This design was run with a modified .lib file in place of the original IHP SG13G2 PDK's. Gate delays, capacitances and power were changed (see the excerpt below), so these are not the results of the original IHP SG13G2. The PDK's .lef, .gds and wire RC files are unchanged.

[src/rtl/fixed_point_pkg.sv]
// Shared widths, accumulator sizing helper and frame FSM state type for the
// fixed-point arithmetic chain.
package fixed_point_pkg;

  localparam int WORD_LENGTH_DEF = 16;

  // Product is 2*wl wide; guard bits absorb the growth from summing many beats.
  function automatic int acc_width(input int wl, input int guard);
    return 2 * wl + guard;
  endfunction

  typedef enum logic {
    IDLE  = 1'b0,
    ACCUM = 1'b1
  } accum_state_e;

endpackage

[src/rtl/fixed_point_round_sat.sv]
// Combinational round-half-up, arithmetic right shift and unsigned saturation
// from IN_W bits down to OUT_W bits.
module fixed_point_round_sat #(
  parameter int IN_W       = 40,
  parameter int OUT_W      = 16,
  parameter int FRAC_SHIFT = 8
) (
  input  logic [IN_W-1:0]  in_i,
  output logic [OUT_W-1:0] out_o,
  output logic             sat_o
);

  localparam logic [IN_W:0] HALF = (IN_W + 1)'(1) << (FRAC_SHIFT - 1);

  // One extra bit so adding the rounding constant to an all-ones input cannot wrap.
  logic [IN_W:0] rnd_d;
  logic [IN_W:0] shf_d;

  assign rnd_d = {1'b0, in_i} + HALF;
  assign shf_d = rnd_d >> FRAC_SHIFT;
  assign sat_o = |shf_d[IN_W:OUT_W];
  assign out_o = sat_o ? {OUT_W{1'b1}} : shf_d[OUT_W-1:0];

endmodule

[src/rtl/fixed_point_accum_requant.sv]
// Frame accumulator with saturating sum, followed by a two-register requantize
// pipeline that delivers one rounded, saturated WORD_LENGTH result per frame.
//
//   state | meaning
//   IDLE  | no frame open; next accepted beat starts a frame
//   ACCUM | at least one beat accepted, last beat not yet seen
module fixed_point_accum_requant
  import fixed_point_pkg::*;
#(
  parameter int WORD_LENGTH = WORD_LENGTH_DEF,
  parameter int ACC_GUARD   = 8,
  parameter int FRAC_SHIFT  = 8
) (
  input  logic                     clk,
  input  logic                     rst_n,
  input  logic                     valid_i,
  input  logic                     last_i,
  input  logic [2*WORD_LENGTH-1:0] prod_i,
  output logic [WORD_LENGTH-1:0]   y_o,
  output logic                     valid_o,
  output logic                     sat_o,
  output logic                     ovf_o,
  output logic                     busy_o
);

  localparam int ACC_W = acc_width(WORD_LENGTH, ACC_GUARD);

  accum_state_e     state_q;
  logic [ACC_W-1:0] acc_q;
  logic             ovf_q;
  logic [ACC_W-1:0] frame_q;
  logic             frame_ovf_q;
  logic             frame_vld_q;

  logic [ACC_W:0]   sum_d;
  logic [ACC_W-1:0] acc_d;
  logic             ovf_d;

  logic [WORD_LENGTH-1:0] rq_y_d;
  logic                   rq_sat_d;

  logic [WORD_LENGTH-1:0] rs_y_q;
  logic                   rs_sat_q;
  logic                   rs_ovf_q;
  logic                   rs_vld_q;

  logic [WORD_LENGTH-1:0] y_q;
  logic                   valid_q;
  logic                   sat_q;
  logic                   ovf_o_q;

  // Once clamped, the sum stays at max because any further product re-overflows.
  assign sum_d = {1'b0, acc_q} + (ACC_W + 1)'(prod_i);
  assign acc_d = sum_d[ACC_W] ? {ACC_W{1'b1}} : sum_d[ACC_W-1:0];
  assign ovf_d = ovf_q | sum_d[ACC_W];

  always_ff @(posedge clk or negedge rst_n) begin
    if (!rst_n) begin
      state_q     <= IDLE;
      acc_q       <= '0;
      ovf_q       <= 1'b0;
      frame_q     <= '0;
      frame_ovf_q <= 1'b0;
      frame_vld_q <= 1'b0;
    end else begin
      frame_vld_q <= 1'b0;
      if (valid_i) begin
        if (last_i) begin
          frame_q     <= acc_d;
          frame_ovf_q <= ovf_d;
          frame_vld_q <= 1'b1;
          acc_q       <= '0;
          ovf_q       <= 1'b0;
          state_q     <= IDLE;
        end else begin
          acc_q   <= acc_d;
          ovf_q   <= ovf_d;
          state_q <= ACCUM;
        end
      end
    end
  end

  fixed_point_round_sat #(
    .IN_W       (ACC_W),
    .OUT_W      (WORD_LENGTH),
    .FRAC_SHIFT (FRAC_SHIFT)
  ) u_round_sat (
    .in_i  (frame_q),
    .out_o (rq_y_d),
    .sat_o (rq_sat_d)
  );

  always_ff @(posedge clk or negedge rst_n) begin
    if (!rst_n) begin
      rs_y_q   <= '0;
      rs_sat_q <= 1'b0;
      rs_ovf_q <= 1'b0;
      rs_vld_q <= 1'b0;
      y_q      <= '0;
      sat_q    <= 1'b0;
      ovf_o_q  <= 1'b0;
      valid_q  <= 1'b0;
    end else begin
      rs_vld_q <= frame_vld_q;
      if (frame_vld_q) begin
        rs_y_q   <= rq_y_d;
        rs_sat_q <= rq_sat_d;
        rs_ovf_q <= frame_ovf_q;
      end
      valid_q <= rs_vld_q;
      if (rs_vld_q) begin
        y_q     <= rs_y_q;
        sat_q   <= rs_sat_q;
        ovf_o_q <= rs_ovf_q;
      end
    end
  end

  assign y_o     = y_q;
  assign valid_o = valid_q;
  assign sat_o   = sat_q;
  assign ovf_o   = ovf_o_q;
  assign busy_o  = (state_q == ACCUM);

endmodule

[config.mk]
export PLATFORM = ihp-sg13g2
export DESIGN_NAME = fixed_point_accum_requant
export DESIGN_NICKNAME = d
export VERILOG_FILES = /design/src/rtl/fixed_point_pkg.sv /design/src/rtl/fixed_point_round_sat.sv /design/src/rtl/fixed_point_accum_requant.sv
export SDC_FILE = /design/constraint.sdc
export NUM_CORES = 1
export LEC_CHECK = 0
export BUFFER_PORTS_ARGS = -buffer_cell sg13g2_buf_2
export CAP_MARGIN = 15
export CORE_MARGIN = 20
export CORE_UTILIZATION = 25
export DETAILED_ROUTE_END_ITERATION = 7
export HOLD_SLACK_MARGIN = 0.06
export LIB_FILES = /design/modified/sg13g2_stdcell_typ_1p20V_25C.lib
export MAX_ROUTING_LAYER = Metal4
export PLACE_DENSITY = 0.38
export SYNTH_ARGS = -nofsm -noshare
export SYNTH_HDL_FRONTEND = slang
export SYNTH_SLANG_ARGS = --single-unit
export TNS_END_PERCENT = 30
[constraint.sdc]
create_clock -name clk -period 3.5 [get_ports clk]
set_clock_uncertainty 0.1 [all_clocks]
set_input_delay 0.875 -clock clk [delete_from_list [all_inputs] [get_ports clk]]
set_output_delay 0.875 -clock clk [all_outputs]
set_load 0.05 [all_outputs]
[ihp-sg13g2_excerpts/config.mk]
# Excerpt of ihp-sg13g2/config.mk
# A value set with ?= is a default, which the design's own settings replace.
export DONT_USE_CELLS += \
sg13g2_lgcp_1 \
sg13g2_sighold \
sg13g2_slgcp_1 \
sg13g2_dfrbp_2
export IO_PLACER_V ?= Metal2
export IO_PLACER_H ?= Metal3
export CORE_MARGIN ?= 17.5
export PLACE_DENSITY ?= 0.65
export MIN_ROUTING_LAYER    ?= Metal2
export MAX_ROUTING_LAYER    ?= Metal5
[ihp-sg13g2_excerpts/tech.lef]
# Excerpt of ihp-sg13g2/lef/sg13g2_tech.lef
LAYER Metal1
  TYPE ROUTING ;
  DIRECTION HORIZONTAL ;
  PITCH 0.42 ;
  WIDTH 0.16 ;
END Metal1
LAYER Metal2
  TYPE ROUTING ;
  DIRECTION VERTICAL ;
  PITCH 0.48 ;
  WIDTH 0.20 ;
END Metal2
LAYER Metal3
  TYPE ROUTING ;
  DIRECTION HORIZONTAL ;
  PITCH 0.42 ;
  WIDTH 0.20 ;
END Metal3
LAYER Metal4
  TYPE ROUTING ;
  DIRECTION VERTICAL ;
  PITCH 0.48 ;
  WIDTH 0.20 ;
END Metal4
LAYER Metal5
  TYPE ROUTING ;
  DIRECTION HORIZONTAL ;
  PITCH 0.42 ;
  WIDTH 0.20 ;
END Metal5
# Excerpt of ihp-sg13g2/lef/sg13g2_stdcell.lef
SITE CoreSite
  CLASS CORE ;
  SIZE 0.48 BY 3.78 ;
END CoreSite
[ihp-sg13g2_excerpts/setRC.tcl]
# Excerpt of ihp-sg13g2/setRC.tcl
# kohm/um and pF/um, for estimates until the routed wires are extracted.
set_layer_rc -layer Metal2 -resistance 2.53519E-03 -capacitance 1.69121E-04
set_layer_rc -layer Metal3 -resistance 1.54329E-03 -capacitance 1.82832E-04
set_layer_rc -layer Metal4 -resistance 6.31424E-04 -capacitance 1.66454E-04
set_layer_rc -layer Metal5 -resistance 6.84051E-04 -capacitance 8.57431E-05
set_wire_rc -signal -resistance 2.07259E-03 -capacitance 1.73072E-04
set_wire_rc -clock -resistance 2.48603E-03 -capacitance 1.44812E-04
[ihp-sg13g2_excerpts/modified/cells.lib]
/* modified .lib (not the original values) */
/* Excerpt of the modified library that the flow read. Cells: for some kinds of gate, the type with
   the most total area after synthesis of the first run. It also covers part of the worst setup path
   after synthesis of the first run. Delay tables are given for some arcs of that path, cut to the
   rows and columns near its slews and loads. Of an arc's conditions, only those that set its delay
   on the path are kept. Further tables are examples, with their first few index points only.
   Everything else is left out. */
/* /design/modified/sg13g2_stdcell_typ_1p20V_25C.lib (modified) */
library (sg13g2_stdcell_typ_1p20V_25C) {
  delay_model : table_lookup;
  capacitive_load_unit (1,pf);
  leakage_power_unit : "1pW";
  time_unit : "1ns";
  voltage_unit : "1V";
  input_threshold_pct_fall : 50;
  input_threshold_pct_rise : 50;
  nom_voltage : 1.2;
  output_threshold_pct_fall : 50;
  output_threshold_pct_rise : 50;
  slew_lower_threshold_pct_fall : 20;
  slew_lower_threshold_pct_rise : 20;
  slew_upper_threshold_pct_fall : 80;
  slew_upper_threshold_pct_rise : 80;
  power_lut_template (POWER_7x7ds1) {
    variable_1 : input_transition_time;
    variable_2 : total_output_net_capacitance;
  }
  lu_table_template (TIMING_DELAY_7x7ds1) {
    variable_1 : input_net_transition;
    variable_2 : total_output_net_capacitance;
  }
  power_lut_template (passive_POWER_7x1ds1) {
    variable_1 : input_transition_time;
  }
  cell (sg13g2_a221oi_1) {
    area : 14.5152;
    pin (Y) {
      direction : "output";
      function : "!((A1*A2)+(B1*B2)+C1)";
      timing () {
        related_pin : "B2";
        timing_sense : negative_unate;
        timing_type : combinational;
        when : "(A1 * !A2 * B1 * !C1)";
        cell_rise (TIMING_DELAY_7x7ds1) {
          index_1 ("0.0966, 0.174, 0.3294");
          index_2 ("0.001, 0.0234");
          values ( \
            "0.160795, 0.398356", \
            "0.185837, 0.429922", \
            "0.22427, 0.490867" \
          );
        }
      }
    }
    pin (A1) {
      direction : "input";
      capacitance : 0.00311488;
    }
    pin (A2) {
      direction : "input";
      capacitance : 0.00315259;
    }
    pin (B1) {
      direction : "input";
      capacitance : 0.00307076;
    }
    pin (B2) {
      direction : "input";
      capacitance : 0.00317162;
    }
    pin (C1) {
      direction : "input";
      capacitance : 0.0029987;
    }
  }
  cell (sg13g2_a22oi_1) {
    area : 10.8486;
    cell_leakage_power : 84.7077;
    pin (Y) {
      direction : "output";
      function : "!((A1*A2)+(B1*B2))";
    }
    pin (A1) {
      direction : "input";
      capacitance : 0.00325879;
    }
    pin (A2) {
      direction : "input";
      capacitance : 0.00325047;
    }
    pin (B1) {
      direction : "input";
      capacitance : 0.00318976;
    }
    pin (B2) {
      direction : "input";
      capacitance : 0.00316616;
    }
  }
  cell (sg13g2_and3_1) {
    area : 12.7008;
    pin (X) {
      direction : "output";
      function : "(A*B*C)";
      timing () {
        related_pin : "C";
        timing_sense : positive_unate;
        timing_type : combinational;
        cell_fall (TIMING_DELAY_7x7ds1) {
          index_1 ("0.0186, 0.0966, 0.174");
          index_2 ("0.001, 0.0234, 0.039");
          values ( \
            "0.125116, 0.231332, 0.295332", \
            "0.194752, 0.30227, 0.366518", \
            "0.241946, 0.351951, 0.416347" \
          );
        }
      }
    }
    pin (A) {
      direction : "input";
      capacitance : 0.00278929;
    }
    pin (B) {
      direction : "input";
      capacitance : 0.00276585;
    }
    pin (C) {
      direction : "input";
      capacitance : 0.00277473;
    }
  }
  cell (sg13g2_and4_1) {
    area : 14.5152;
    cell_leakage_power : 145.833;
    pin (X) {
      direction : "output";
      function : "(A*B*C*D)";
    }
    pin (A) {
      direction : "input";
      capacitance : 0.00260675;
    }
    pin (B) {
      direction : "input";
      capacitance : 0.00274537;
    }
    pin (C) {
      direction : "input";
      capacitance : 0.00274031;
    }
    pin (D) {
      direction : "input";
      capacitance : 0.00274907;
    }
  }
  cell (sg13g2_buf_1) {
    area : 7.2576;
    cell_leakage_power : 60.6744;
    pin (X) {
      direction : "output";
      function : "A";
      timing () {
        related_pin : "A";
        timing_sense : positive_unate;
        timing_type : combinational;
        cell_fall (TIMING_DELAY_7x7ds1) {
          index_1 ("0.0186, 0.0966");
          index_2 ("0.001, 0.0234");
          values ( \
            "0.0526983, 0.107891", \
            "0.0854813, 0.142136" \
          );
        }
      }
    }
    pin (A) {
      direction : "input";
      capacitance : 0.00239919;
    }
  }
  cell (sg13g2_dfrbpq_1) {
    area : 48.9888;
    cell_leakage_power : 408.413;
    pin (Q) {
      direction : "output";
      function : "IQ";
      timing () {
        related_pin : "CLK";
        timing_sense : non_unate;
        timing_type : rising_edge;
        cell_rise (TIMING_DELAY_7x7ds1) {
          index_1 ("0.0186, 0.0966, 0.174");
          index_2 ("0.001, 0.0234");
          values ( \
            "0.228216, 0.323472", \
            "0.283069, 0.379165", \
            "0.320546, 0.416465" \
          );
        }
      }
    }
    pin (CLK) {
      direction : "input";
      capacitance : 0.00249271;
      internal_power () {
        rise_power (passive_POWER_7x1ds1) {
          index_1 ("0.0186, 0.0966");
          values ( \
            "0.00684902, 0.00660951" \
          );
        }
      }
    }
    pin (D) {
      direction : "input";
      capacitance : 0.00127766;
    }
    pin (RESET_B) {
      direction : "input";
      capacitance : 0.00457799;
    }
    ff (IQ,IQN) {
      clear : "RESET_B'";
      clocked_on : "CLK";
      next_state : "D";
    }
  }
  cell (sg13g2_inv_1) {
    area : 5.4432;
    cell_leakage_power : 37.8019;
    pin (Y) {
      direction : "output";
      function : "!(A)";
      timing () {
        related_pin : "A";
        timing_sense : negative_unate;
        timing_type : combinational;
        cell_rise (TIMING_DELAY_7x7ds1) {
          index_1 ("0.0186, 0.0966, 0.174");
          index_2 ("0.001, 0.0234");
          values ( \
            "0.027968, 0.11546", \
            "0.0541734, 0.173235", \
            "0.0672646, 0.219001" \
          );
        }
      }
    }
    pin (A) {
      direction : "input";
      capacitance : 0.00272408;
    }
  }
  cell (sg13g2_mux2_1) {
    area : 18.144;
    cell_leakage_power : 135.486;
    pin (X) {
      direction : "output";
      function : "(!S*A0)+(S*A1)";
      timing () {
        related_pin : "A0";
        timing_sense : positive_unate;
        timing_type : combinational;
        cell_rise (TIMING_DELAY_7x7ds1) {
          index_1 ("0.0186, 0.0966, 0.174");
          index_2 ("0.001, 0.0234");
          values ( \
            "0.105757, 0.200291", \
            "0.153296, 0.248276", \
            "0.185647, 0.281822" \
          );
        }
      }
    }
    pin (A0) {
      direction : "input";
      capacitance : 0.00305861;
    }
    pin (A1) {
      direction : "input";
      capacitance : 0.00317307;
    }
    pin (S) {
      direction : "input";
      capacitance : 0.00555534;
    }
  }
  cell (sg13g2_nand2_1) {
    area : 7.2576;
    cell_leakage_power : 56.8719;
    pin (Y) {
      direction : "output";
      function : "!(A*B)";
    }
    pin (A) {
      direction : "input";
      capacitance : 0.00274163;
    }
    pin (B) {
      direction : "input";
      capacitance : 0.00282921;
    }
  }
  cell (sg13g2_nand4_1) {
    area : 10.8864;
    pin (Y) {
      direction : "output";
      function : "!(A*B*C*D)";
      timing () {
        related_pin : "D";
        timing_sense : negative_unate;
        timing_type : combinational;
        cell_fall (TIMING_DELAY_7x7ds1) {
          index_1 ("0.0186, 0.0966");
          index_2 ("0.001, 0.0234");
          values ( \
            "0.141026, 0.443513", \
            "0.18495, 0.492974" \
          );
        }
      }
    }
    pin (A) {
      direction : "input";
      capacitance : 0.00272748;
    }
    pin (B) {
      direction : "input";
      capacitance : 0.00285982;
    }
    pin (C) {
      direction : "input";
      capacitance : 0.00287762;
    }
    pin (D) {
      direction : "input";
      capacitance : 0.00284937;
    }
  }
  cell (sg13g2_nor2_1) {
    area : 7.2576;
    cell_leakage_power : 38.974;
    pin (Y) {
      direction : "output";
      function : "!(A+B)";
    }
    pin (A) {
      direction : "input";
      capacitance : 0.00270621;
    }
    pin (B) {
      direction : "input";
      capacitance : 0.00259796;
    }
  }
  cell (sg13g2_nor4_2) {
    area : 21.7728;
    pin (Y) {
      direction : "output";
      function : "!(A+B+C+D)";
      timing () {
        related_pin : "D";
        timing_sense : negative_unate;
        timing_type : combinational;
        cell_rise (TIMING_DELAY_7x7ds1) {
          index_1 ("0.0186, 0.0966");
          index_2 ("0.001, 0.0468, 0.078");
          values ( \
            "0.0828136, 0.452086, 0.697751", \
            "0.115094, 0.486156, 0.732771" \
          );
        }
      }
    }
    pin (A) {
      direction : "input";
      capacitance : 0.0051254;
    }
    pin (B) {
      direction : "input";
      capacitance : 0.00508827;
    }
    pin (C) {
      direction : "input";
      capacitance : 0.00504813;
    }
    pin (D) {
      direction : "input";
      capacitance : 0.00492523;
    }
  }
  cell (sg13g2_o21ai_1) {
    area : 9.072;
    cell_leakage_power : 55.7216;
    pin (Y) {
      direction : "output";
      function : "!((A1+A2)*B1)";
      timing () {
        related_pin : "A1";
        timing_sense : negative_unate;
        timing_type : combinational;
        cell_fall (TIMING_DELAY_7x7ds1) {
          index_1 ("0.174, 0.3294, 0.6408");
          index_2 ("0.001, 0.0234");
          values ( \
            "0.111459, 0.25581", \
            "0.138223, 0.315641", \
            "0.170614, 0.407288" \
          );
        }
      }
      internal_power () {
        related_pin : "B1";
        rise_power (POWER_7x7ds1) {
          index_1 ("0.0186, 0.0966");
          index_2 ("0.001, 0.0234");
          values ( \
            "0.00181245, 0.00236207", \
            "0.00164831, 0.00210947" \
          );
        }
      }
    }
    pin (A1) {
      direction : "input";
      capacitance : 0.00289953;
    }
    pin (A2) {
      direction : "input";
      capacitance : 0.00287292;
    }
    pin (B1) {
      direction : "input";
      capacitance : 0.00276028;
    }
  }
  cell (sg13g2_or2_1) {
    area : 9.072;
    cell_leakage_power : 56.2985;
    pin (X) {
      direction : "output";
      function : "(A+B)";
      timing () {
        related_pin : "A";
        timing_sense : positive_unate;
        timing_type : combinational;
        cell_rise (TIMING_DELAY_7x7ds1) {
          index_1 ("0.0186, 0.0966, 0.174");
          index_2 ("0.001, 0.0234, 0.039");
          values ( \
            "0.059185, 0.128458, 0.174063", \
            "0.0982069, 0.168029, 0.21369", \
            "0.123372, 0.194107, 0.239724" \
          );
        }
      }
    }
    pin (A) {
      direction : "input";
      capacitance : 0.00271563;
    }
    pin (B) {
      direction : "input";
      capacitance : 0.00252683;
    }
  }
  cell (sg13g2_xnor2_1) {
    area : 14.5152;
    cell_leakage_power : 130.494;
    pin (Y) {
      direction : "output";
      function : "!(A^B)";
      timing () {
        related_pin : "A";
        timing_sense : non_unate;
        timing_type : combinational;
        cell_rise (TIMING_DELAY_7x7ds1) {
          index_1 ("0.0186, 0.0966");
          index_2 ("0.001, 0.0234");
          values ( \
            "0.0549401, 0.188279", \
            "0.0827572, 0.220769" \
          );
        }
      }
      internal_power () {
        related_pin : "B";
        rise_power (POWER_7x7ds1) {
          index_1 ("0.0186, 0.0966, 0.174");
          index_2 ("0.001, 0.0234");
          values ( \
            "0.00803421, 0.00800082", \
            "0.00769364, 0.00785287", \
            "0.00769928, 0.00786695" \
          );
        }
      }
    }
    pin (A) {
      direction : "input";
      capacitance : 0.00652128;
    }
    pin (B) {
      direction : "input";
      capacitance : 0.00590244;
    }
  }
}
Results with the modified .lib:
Word-level counts from Yosys, hierarchy flattened
Index checks and enable logic that the tools add are counted.
{"block": "word_totals", "regBits": 122, "latch_bits": 0, "ram_bits": 0, "mem_bits_ro": 0, "input_bits": 36, "word_cells": 26, "memories": 0}
{"block": "op_classes", "addsub": 2, "n_mul": 0, "div": 0, "magnitude_cmp": 0, "n_eq_ne": 0, "shifts": 0, "mux": 7, "bitwise_logic": 1, "reduce_logical": 2}
{"operator": "2-to-1 mux 40 bit", "count": 2}
{"operator": "adder 40 x 32 -> 41 bit", "count": 1}
{"operator": "adder 40 x 8 -> 41 bit, second input constant", "count": 1}
{"operator": "OR reduction 17 bit", "count": 1}
{"operator": "2-to-1 mux 16 bit", "count": 1}
{"operator": "2-to-1 mux 1 bit", "count": 4}
{"operator": "AND reduction 2 bit", "count": 1}
{"operator": "OR 1 bit", "count": 1}

Logic depth before layout (Yosys ltp)
Gate-level depths: netlist of the first run.
{"block": "depth", "depth_word": 3, "depth_mapped": 16, "depth_no_buf": 10}

Modules after synthesis
A second synthesis of the first run with hierarchy kept.
{"block": "unflattened", "cells_unflattened": 945, "hier_area_um2": 14584.4}
{"module": "fixed_point_accum_requant", "instances": 1, "cells_each": 852, "area_per_inst_um2": 13570.2}
{"module": "fixed_point_round_sat", "instances": 1, "cells_each": 93, "area_per_inst_um2": 1014.2}

Least setup slack after synthesis of the first run
Ideal clock, no wire load.
{"block": "synth_path", "path_kind": "input to register", "start": "in prod_i[8]", "end": "reg acc_q[38]", "setup_ns": 0.181, "t_arrival_ns": 3.220, "path_slack_ns": -0.001, "path_stages": 13, "cell_sequence": "buf_2 and2_1 nor4_2 and4_1 a221oi_1 a221oi_1 o21ai_1 buf_1 a21oi_2 and3_1 buf_2 nand4_1 and3_1"}
{"block": "synth_via", "elab_chain_cells": 3}
{"element": "from (decl)", "line_no": "fixed_point_accum_requant.sv:18", "source": "input logic [2*WORD_LENGTH-1:0] prod_i,"}
{"element": "adder 40 x 32 -> 41 bit", "line_no": "fixed_point_accum_requant.sv:53", "source": "assign sum_d = {1'b0, acc_q} + (ACC_W + 1)'(prod_i);"}
{"element": "2-to-1 mux 40 bit", "line_no": "fixed_point_accum_requant.sv:54", "source": "assign acc_d = sum_d[ACC_W] ? {ACC_W{1'b1}} : sum_d[ACC_W-1:0];"}
{"element": "2-to-1 mux 40 bit", "line_no": "fixed_point_accum_requant.sv:68", "source": "if (last_i) begin"}
{"element": "to (signal assigned)", "line_no": "fixed_point_accum_requant.sv:60", "source": "acc_q <= '0;"}
{"element": "to (signal assigned)", "line_no": "fixed_point_accum_requant.sv:72", "source": "acc_q <= '0;"}
{"element": "to (signal assigned)", "line_no": "fixed_point_accum_requant.sv:76", "source": "acc_q <= acc_d;"}
{"element": "to (decl)", "line_no": "fixed_point_accum_requant.sv:29", "source": "logic [ACC_W-1:0] acc_q;"}
No other way between the ends.
A chain may end at the register's enable or synchronous reset.

Worst setup path after layout of the first run
{"block": "layout_path", "start": "reg frame_q[9]", "end": "reg rs_y_q[13]"}
{"block": "layout_via", "elab_chain_cells": 3}
{"element": "from (decl)", "line_no": "fixed_point_accum_requant.sv:31", "source": "logic [ACC_W-1:0] frame_q;"}
{"element": "from (signal assigned)", "line_no": "fixed_point_accum_requant.sv:62", "source": "frame_q <= '0;"}
{"element": "from (signal assigned)", "line_no": "fixed_point_accum_requant.sv:69", "source": "frame_q <= acc_d;"}
{"element": "adder 40 x 8 -> 41 bit *", "line_no": "fixed_point_round_sat.sv:19", "source": "assign rnd_d = {1'b0, in_i} + HALF;"}
{"element": "OR reduction 17 bit", "line_no": "fixed_point_round_sat.sv:21", "source": "assign sat_o = |shf_d[IN_W:OUT_W];"}
{"element": "2-to-1 mux 16 bit *", "line_no": "fixed_point_round_sat.sv:22", "source": "assign out_o = sat_o ? {OUT_W{1'b1}} : shf_d[OUT_W-1:0];"}
{"element": "to (signal assigned)", "line_no": "fixed_point_accum_requant.sv:107", "source": "rs_y_q <= rq_y_d;"}
{"element": "to (decl)", "line_no": "fixed_point_accum_requant.sv:42", "source": "logic [WORD_LENGTH-1:0] rs_y_q;"}
Mark *: on every way between the ends. The rest lies on a longest branch, timed or not.

Use of the excerpt's cells after synthesis of the first run
{"cell_type": "dfrbpq_1", "count": 115, "area_um2": 5633.7}
{"cell_type": "xnor2_1", "count": 58, "area_um2": 841.9}
{"cell_type": "o21ai_1", "count": 83, "area_um2": 753.0}
{"cell_type": "a22oi_1", "count": 64, "area_um2": 694.3}
{"cell_type": "buf_1", "count": 64, "area_um2": 464.5}
{"cell_type": "inv_1", "count": 85, "area_um2": 462.7}
{"cell_type": "nand2_1", "count": 63, "area_um2": 457.2}
{"cell_type": "mux2_1", "count": 22, "area_um2": 399.2}
{"cell_type": "nor2_1", "count": 44, "area_um2": 319.3}
{"cell_type": "a221oi_1", "count": 21, "area_um2": 304.8}
{"cell_type": "and4_1", "count": 11, "area_um2": 159.7}
{"cell_type": "and3_1", "count": 10, "area_um2": 127.0}
{"cell_type": "or2_1", "count": 9, "area_um2": 81.6}
{"cell_type": "nand4_1", "count": 6, "area_um2": 65.3}
{"cell_type": "nor4_2", "count": 1, "area_um2": 21.8}
{"cell_type": "types not in the excerpt (19)", "count": 226, "area_um2": 2425.9}
{"cell_type": "total", "count": 882, "area_um2": 13211.9}

Cell delays on the worst setup path before layout of the first run
Ideal clock, no wire load.
{"block": "synth_launch", "path_kind": "input to register", "port_arrival_ns": 0.8750}
{"cell_type": "buf_2", "pins": "A->X", "edges": "fall->fall", "input_transition_ns": 0.0000, "output_load_pF": 0.0203, "cell_delay_ns": 0.0782}
{"cell_type": "and2_1", "pins": "A->X", "edges": "fall->fall", "input_transition_ns": 0.0432, "output_load_pF": 0.0048, "cell_delay_ns": 0.1383}
{"cell_type": "nor4_2", "pins": "D->Y", "edges": "fall->rise", "input_transition_ns": 0.0482, "output_load_pF": 0.0123, "cell_delay_ns": 0.1864}
{"cell_type": "and4_1", "pins": "A->X", "edges": "rise->rise", "input_transition_ns": 0.2207, "output_load_pF": 0.0093, "cell_delay_ns": 0.3819}
{"cell_type": "a221oi_1", "pins": "A1->Y", "edges": "rise->fall", "input_transition_ns": 0.1206, "output_load_pF": 0.0121, "cell_delay_ns": 0.1769}
{"cell_type": "a221oi_1", "pins": "B2->Y", "edges": "fall->rise", "input_transition_ns": 0.1512, "output_load_pF": 0.0113, "cell_delay_ns": 0.2900}
{"cell_type": "o21ai_1", "pins": "A1->Y", "edges": "rise->fall", "input_transition_ns": 0.2534, "output_load_pF": 0.0024, "cell_delay_ns": 0.1350}
{"cell_type": "buf_1", "pins": "A->X", "edges": "fall->fall", "input_transition_ns": 0.0772, "output_load_pF": 0.0151, "cell_delay_ns": 0.1127}
{"cell_type": "a21oi_2", "pins": "A2->Y", "edges": "fall->rise", "input_transition_ns": 0.0564, "output_load_pF": 0.0057, "cell_delay_ns": 0.0924}
{"cell_type": "and3_1", "pins": "C->X", "edges": "rise->rise", "input_transition_ns": 0.0833, "output_load_pF": 0.0028, "cell_delay_ns": 0.2411}
{"cell_type": "buf_2", "pins": "A->X", "edges": "rise->rise", "input_transition_ns": 0.0587, "output_load_pF": 0.0213, "cell_delay_ns": 0.1066}
{"cell_type": "nand4_1", "pins": "D->Y", "edges": "rise->fall", "input_transition_ns": 0.0556, "output_load_pF": 0.0027, "cell_delay_ns": 0.1852}
{"cell_type": "and3_1", "pins": "C->X", "edges": "fall->fall", "input_transition_ns": 0.1356, "output_load_pF": 0.0013, "cell_delay_ns": 0.2199}
{"block": "synth_capture", "t_arrival_ns": 3.2196, "required_time_ns": 3.2190, "path_slack_ns": -0.0006}

Results with the modified .lib:
==> results of run 1 <==
worst reg2reg max path, delay by kind of cell, from the launching register on:
family,cells,stage delay [ns]
AO/OA/AOI/OAI,2,0.16
AND/OR/NAND/NOR,8,2.23
buffers and inverters,3,0.35
flip-flops,1,0.28
metrics by stage:
step | util (%) | setup TNS, ns | worst slack (ns)
2_1_floorplan | - | -0.000601 | -0.000601
3_3_place_gp | 27.4 | -0.721 | -0.108
3_5_place_dp | 27.4 | -0.883 | -0.103
4_1_cts | 30.5 | 0 | 0.0200
5_1_grt | 30.6 | 0 | 0.00564
6_report | 30.6 | 0 | 0.201
power breakdown:
group / switching [mW] / internal [mW]
sequential: 0.236 / 1.34
combinational: 0.909 / 0.639
clock: 0.547 / 1.50
total: 1.69 / 3.48
synth_stat cells (all sizes together) (6+ instances only):
cell type | number | share of area (%)
and2 | 16 | 1.1
xnor2 | 58 | 6.4
nor4 | 12 | 1.1
nand3 | 27 | 1.9
nor2 | 44 | 2.4
mux2 | 22 | 3.0
inv | 85 | 3.5
and3 | 10 | 0.96
a22oi | 64 | 5.3
nor3 | 29 | 2.0
nand4 | 6 | 0.49
buf | 82 | 5.3
o21ai | 83 | 5.7
or2 | 9 | 0.62
xor2 | 22 | 2.4
nand2 | 63 | 3.5
and4 | 12 | 1.3
dfrbpq | 115 | 43
a221oi | 21 | 2.3
nand2b | 8 | 0.55
a21oi | 51 | 3.5
a21o | 33 | 3.2
what timing repair did:
action / in CTS / in global routing
endpoints found under the setup margin: 0 / 12
setup buffers: 0 / 6
resized for setup: 0 / 3
layout make-up:
type / instances / area [um2] / share of cell area (%)
Multi-Input combinational cell: 600 / 6420 / 40.4
Timing Repair Buffer: 210 / 1810 / 11.4
Clock buffer: 49 / 1500 / 9.46
Clock inverter: 13 / 70.8 / 0.445
Sequential cell: 115 / 5640 / 35.4
Inverter: 85 / 463 / 2.91
sequential cells by signal, indices dropped and copies added (netlist names):
signal       count
busy_o           1
frame_ovf_q      1
valid_o          1
y_o             16
ovf_o            1
acc_q           40
rs_y_q          16
rs_vld_q         1
rs_sat_q         1
frame_vld_q      1
rs_ovf_q         1
frame_q         33
sat_o            1
ovf_q            1
cells in the final DEF, fill, tap and decap left out, drive strengths merged:
cell type,count
buf,259
dfrbpq,115
inv,98
o21ai,83
a22oi,64
nand2,63
xnor2,58
a21oi,51
nor2,44
a21o,33
nor3,29
nand3,27
xor2,22
mux2,22
a221oi,21
and2,16
nor4,12
and4,12
and3,10
or2,9
nand2b,8
nand4,6
nand3b,4
nor2b,4
or3,1
or4,1
worst paths after layout:
kind | from | endpoint | slack, ns | depth (start not counted)
setup reg to reg | frame_q[9]$_DFFE_PN0P_ | rs_y_q[13]$_DFFE_PN0P_ | 0.20 | 13
setup / recovery | frame_q[9]$_DFFE_PN0P_ | rs_y_q[13]$_DFFE_PN0P_ | 0.20 | 13
max in group asynchronous | rst_n | acc_q[6]$_DFFE_PN0P_ | 1.81 | 4
hold reg to reg | frame_vld_q$_DFF_PN0_ | rs_vld_q$_DFF_PN0_ | 0.25 | 0
hold / removal | frame_vld_q$_DFF_PN0_ | rs_vld_q$_DFF_PN0_ | 0.25 | 0
min in group asynchronous | rst_n | acc_q[38]$_DFFE_PN0P_ | 0.75 | 1
layer usage:
layer   up-vias  routed length, um
Metal1     3517                  -
Metal2     2962              14900
Metal3       32              14900
Metal4        0                119
Metal5        -                  0
cells by family after synthesis:
group                     count (synthesis)
and+or+nand+nor                         246
buffers and inverters                   167
AOI/OAI and AO/OA                       252
DFF                                     115
muxes                                    22
xor gates and xnor gates                 80
==> reports/summary.txt, run 1 <==
status: complete, but fails checks
failing checks: max-fanout violations
Max-slew headroom: 85.7%
placed cell areas: 14,300 um2
CTS buffer count: 49
TritonCTS clock tree: built
total clock sinks: 115
RSZ-0062 raised after global routing: no
max-slew violation count: 0
root buffer cell: buf_8
detailed placement HPWL: 23,300 um
Vias/cell: 6.07
Initial Util: 25.4%
max frequency: 0.303 GHz
Lkg Pwr: 1290 nW
drt pass-1 iters: 4
max-fanout violation count: 1
Design Area, Final: 15,900 um2
Post-Synthesis Cells: 882
fill cell count: 3,510
non-filler instance count after layout: 1,072
routed length per instance: 27.9 um
multiplexer share of the synthesized area: 3.02%
main combinational cell family by area after synthesis: compound AO/OA/AOI/OAI gates
Worst-Margin Slew: 0.359 ns
simple-gate share of the synthesized area: 16.8%
layout cell share with drive strength beyond 1: 13.0%
DRC Markers: 0
CP Launch Type: register
CTS Hold Bufs: 0
area growth from synthesis to layout: 20.3%
CP max-delay cell: and4_2
critical setup path kind: register to register
Metal2 usage: 12.3%
Synth Warn #: 1
Rows: 60
Tot Pwr: 5.17 mW
worst hold margin: 0.254 ns
Avg Cell Area, Syn: 15.0 um2
Synth Flop Type: dfrbpq_1
WL final: 29,900 um
Tap Cells: 0
Die ar.: 72,800 um2
Critical Path AT: 3.38 ns
final setup violating endpoints: 0
library cells used by synthesis: 34
vias: 6,511
GRT Metal4 Usage: 0%
Top Usage Layer GRT: Metal2
clock slew seen by the registers of the worst setup and hold paths: 0.02 ns
GR Metal3 Demand/Resource: 10.0%
final worst path period share: 94.2%
first-pass GRT wire length: 46,800 um
xor/xnor share of the synthesized area: 8.79%
Antenna Nets Post-Route: 0
Antenna diodes: 0
largest net degree at the start of global routing: 17
critical path required time: 3.58 ns
GRT Overall Usage: 7.64%
sequential area share after synthesis: 42.6%
Net Count, Synth: 918
Synth Cell Area: 13,200 um2
crit end category: register
insertion delay to the later sink of the worst-skew pair: 0.37 ns
Core Area: 52,000 um2
#FFs+latches synth: 115
worst-path cell chain: and4_2, and2_1, and4_1, and4_1, and4_2, nand4_1, buf_2, nor3_1, a21oi_1, nor3_2, buf_8, buf_1, a22oi_1
aggregate global routing overflow: 0
critical path's largest stage delay: 0.43 ns
gpl congestion: 0.599
number of global-route vias before repair: 7,067
Hold Path Class: register to register
initial antenna violation count: 0
minimum period implied by the final worst setup slack: 3.30 ns
final net count: 1,097
maximum vdd ir drop: 5.13 mV
I/O pins: 56
die height: 270 um
Post-Place Cells: 1,004
port buffer count: 55
clock buffer depth: 3
Compound-Gate Fraction of Synth Area: 20.0%
Power Density: 325 nW/um2
max-cap violations: 0
CP bufs+invs: 3
CP top delay family: simple AND/OR/NAND/NOR gates
H-tree levels: 5
Hold Fails Final Rpt: 0
Crit Path Max Fanout: 7
initial drt markers: 201
Chip Width: 270 um
Power figures use the tool's default switching activity.
==> inputs of run 2 (changes only) <==
- ABC_AREA: not set -> 1
- SYNTH_HIERARCHICAL: not set -> 1
Results with the modified .lib:
==> run 2 against run 1 <==
The run ends with max-fanout violations, negative setup slack unresolved. Flip-flop and latch count stayed put. Die area is 7.1% lower. Via count is 6.7% lower. Synthesized area is 8.3% lower. Critical path depth is 18 higher. Clock power hardly changed. Highest routed layer unchanged.
==> reports/summary.txt, run 2 <==
Worst-Margin Slew: 0.454 ns
area growth from synthesis to layout: 29.4%
clock buffer depth: 3
largest net degree at the start of global routing: 17
port buffer count: 55
max-cap violations: 0
gpl congestion: 0.614
layout cell share with drive strength beyond 1: 18.6%
status: complete, but fails checks
failing checks: max-fanout violations, negative setup slack
Int Power: 3.32 mW
Vias/cell: 5.36
Crit Path Max Fanout: 8
crit end category: register
Die ar.: 67,700 um2
Hold Path Class: register to register
first-pass GRT wire length: 42,000 um
sw power: 1.35 mW
CTS buffer count: 49
TritonCTS clock tree: built
CP Launch Type: input port
clock share of power: 43.8%
initial antenna violation count: 0
max frequency: 0.253 GHz
Design Area, Final: 15,700 um2
routed length per instance: 23.0 um
die height: 260 um
final worst path period share: 113%
most common cell after layout, fill and taps aside: buf_1
Antenna diodes: 0
WL final: 26,100 um
Post-Synthesis Cells: 846
insertion delay to the later sink of the worst-skew pair: 0.38 ns
GRT Overall Usage: 7.31%
Synth Warn #: 4
Power Density: 298 nW/um2
critical path required time: 3.55 ns
most frequent cells in the layout: buf_1, nor2_1, inv_1, dfrbpq_1, o21ai_1
Chip Width: 260 um
Top Registers: acc_q: 40 flops, frame_q: 33 flops
Sw Ratio: 28.8%
I/O pins: 56
Hold Fails Final Rpt: 0
detailed placement HPWL: 19,400 um
Max-slew headroom: 81.9%
number of global-route vias before repair: 6,630
Reg with most FFs: acc_q
critical path's largest stage delay: 0.16 ns
H-tree levels: 5
RSZ-0062 raised after global routing: yes
DRC Markers: 0
initial drt markers: 193
max-slew violation count: 0
setup tns final: -29.01 ns
Avg Cell Area, Syn: 14.3 um2
Antenna Nets Post-Route: 0
root buffer cell: buf_8
final setup violating endpoints: 75
critical setup path kind: input port to register
fill cell count: 3,190
Critical Path AT: 4.00 ns
sequential share of power: 31.4%
Net Count, Synth: 882
post-route setup slack: -0.452 ns
vias: 6,074
Synth Cell Area: 12,100 um2
Initial Util: 25.6%
drt pass-1 iters: 6
minimum period implied by the final worst setup slack: 3.95 ns
maximum vdd ir drop: 5.10 mV
total clock sinks: 115
max reg flops: 40
max-fanout violation count: 1
Core Area: 47,400 um2
aggregate global routing overflow: 0
Lkg Pwr: 1130 nW
most used cell, CP: nor2b_2
CTS Hold Bufs: 0
Tap Cells: 0
Rows: 57
final net count: 1,159
CP max-delay cell: nand2_2
placed cell areas: 13,300 um2
combinational fraction of design power: 24.8%
clock slew seen by the registers of the worst setup and hold paths: 0.02 ns
-- run 2: layout make-up --
type	instances	area [um2]	share of cell area (%)
multi-input cells	595	5650	36.0
flip-flops and latches	115	5630	35.9
repair buffers	257	2220	14.1
clock buffers	49	1500	9.59
inverters	105	604	3.85
clock inverters	13	70.8	0.451
-- run 2: worst paths after layout --
kind	start	endpoint	slack [ns]	cells past startpoint
hold reg to reg	rs_y_q[9]$_DFFE_PN0P_	y_o[9]$_DFFE_PN0P_	0.32	2
max in group asynchronous	rst_n	rs_y_q[7]$_DFFE_PN0P_	1.84	4
setup reg to reg	acc_q[1]$_DFFE_PN0P_	acc_q[31]$_DFFE_PN0P_	-0.24	30
min in group asynchronous	rst_n	frame_q[7]$_DFFE_PN0P_	0.73	1
setup / recovery	prod_i[1]	acc_q[31]$_DFFE_PN0P_	-0.45	31
hold / removal	rs_y_q[9]$_DFFE_PN0P_	y_o[9]$_DFFE_PN0P_	0.32	2
-- run 2: stage by stage --
stage                     utilization (%)  worst slack (ns)  hold slack, ns  total power, mW  instances
after floorplan                         -            -0.524           0.184             2.16        846
after global placement               28.2            -0.746           0.316             2.55        995
after detailed placement             28.2            -0.781           0.315             2.54        995
after CTS                            32.9            -0.273           0.321             4.70       1138
after global routing                 33.1            -0.708           0.340             4.98       1134
final                                33.1            -0.452           0.319             4.67       1134
-- run 2: power groups by stage --
stage | clock network, mW | logic, mW | registers (mW)
2_1_floorplan | 0 | 0.672 | 1.49
3_3_place_gp | 0 | 1.07 | 1.48
3_5_place_dp | 0 | 1.06 | 1.48
4_1_cts | 2.08 | 1.14 | 1.48
5_1_grt | 2.16 | 1.31 | 1.51
6_report | 2.05 | 1.16 | 1.47
-- run 2: critical path, delay by kind of cell --
kind,cells,cell delay (ns)
AOI/OAI and AO/OA,6,0.72
xor gates and xnor gates,1,0.12
buffers and inverters,6,0.53
and+or+nand+nor,18,1.76
-- run 2: repair_timing --
action                     in CTS  in global routing
gates resized for setup        12                 18
setup buffers                  81                  9
setup endpoints to repair      75                 75
pin swaps                       1                 11
-- run 2: layer usage --
layer   part of all wire (%)  global-route usage [%]  wire length (um)  vias to the layer above
Metal5                     0                       -                 0                        -
Metal4                   1.1                   0.108               291                        0
Metal3                    47                    9.16             12300                       44
Metal2                    52                    12.1             13500                     2660
Metal1                     -                       -                 -                     3370
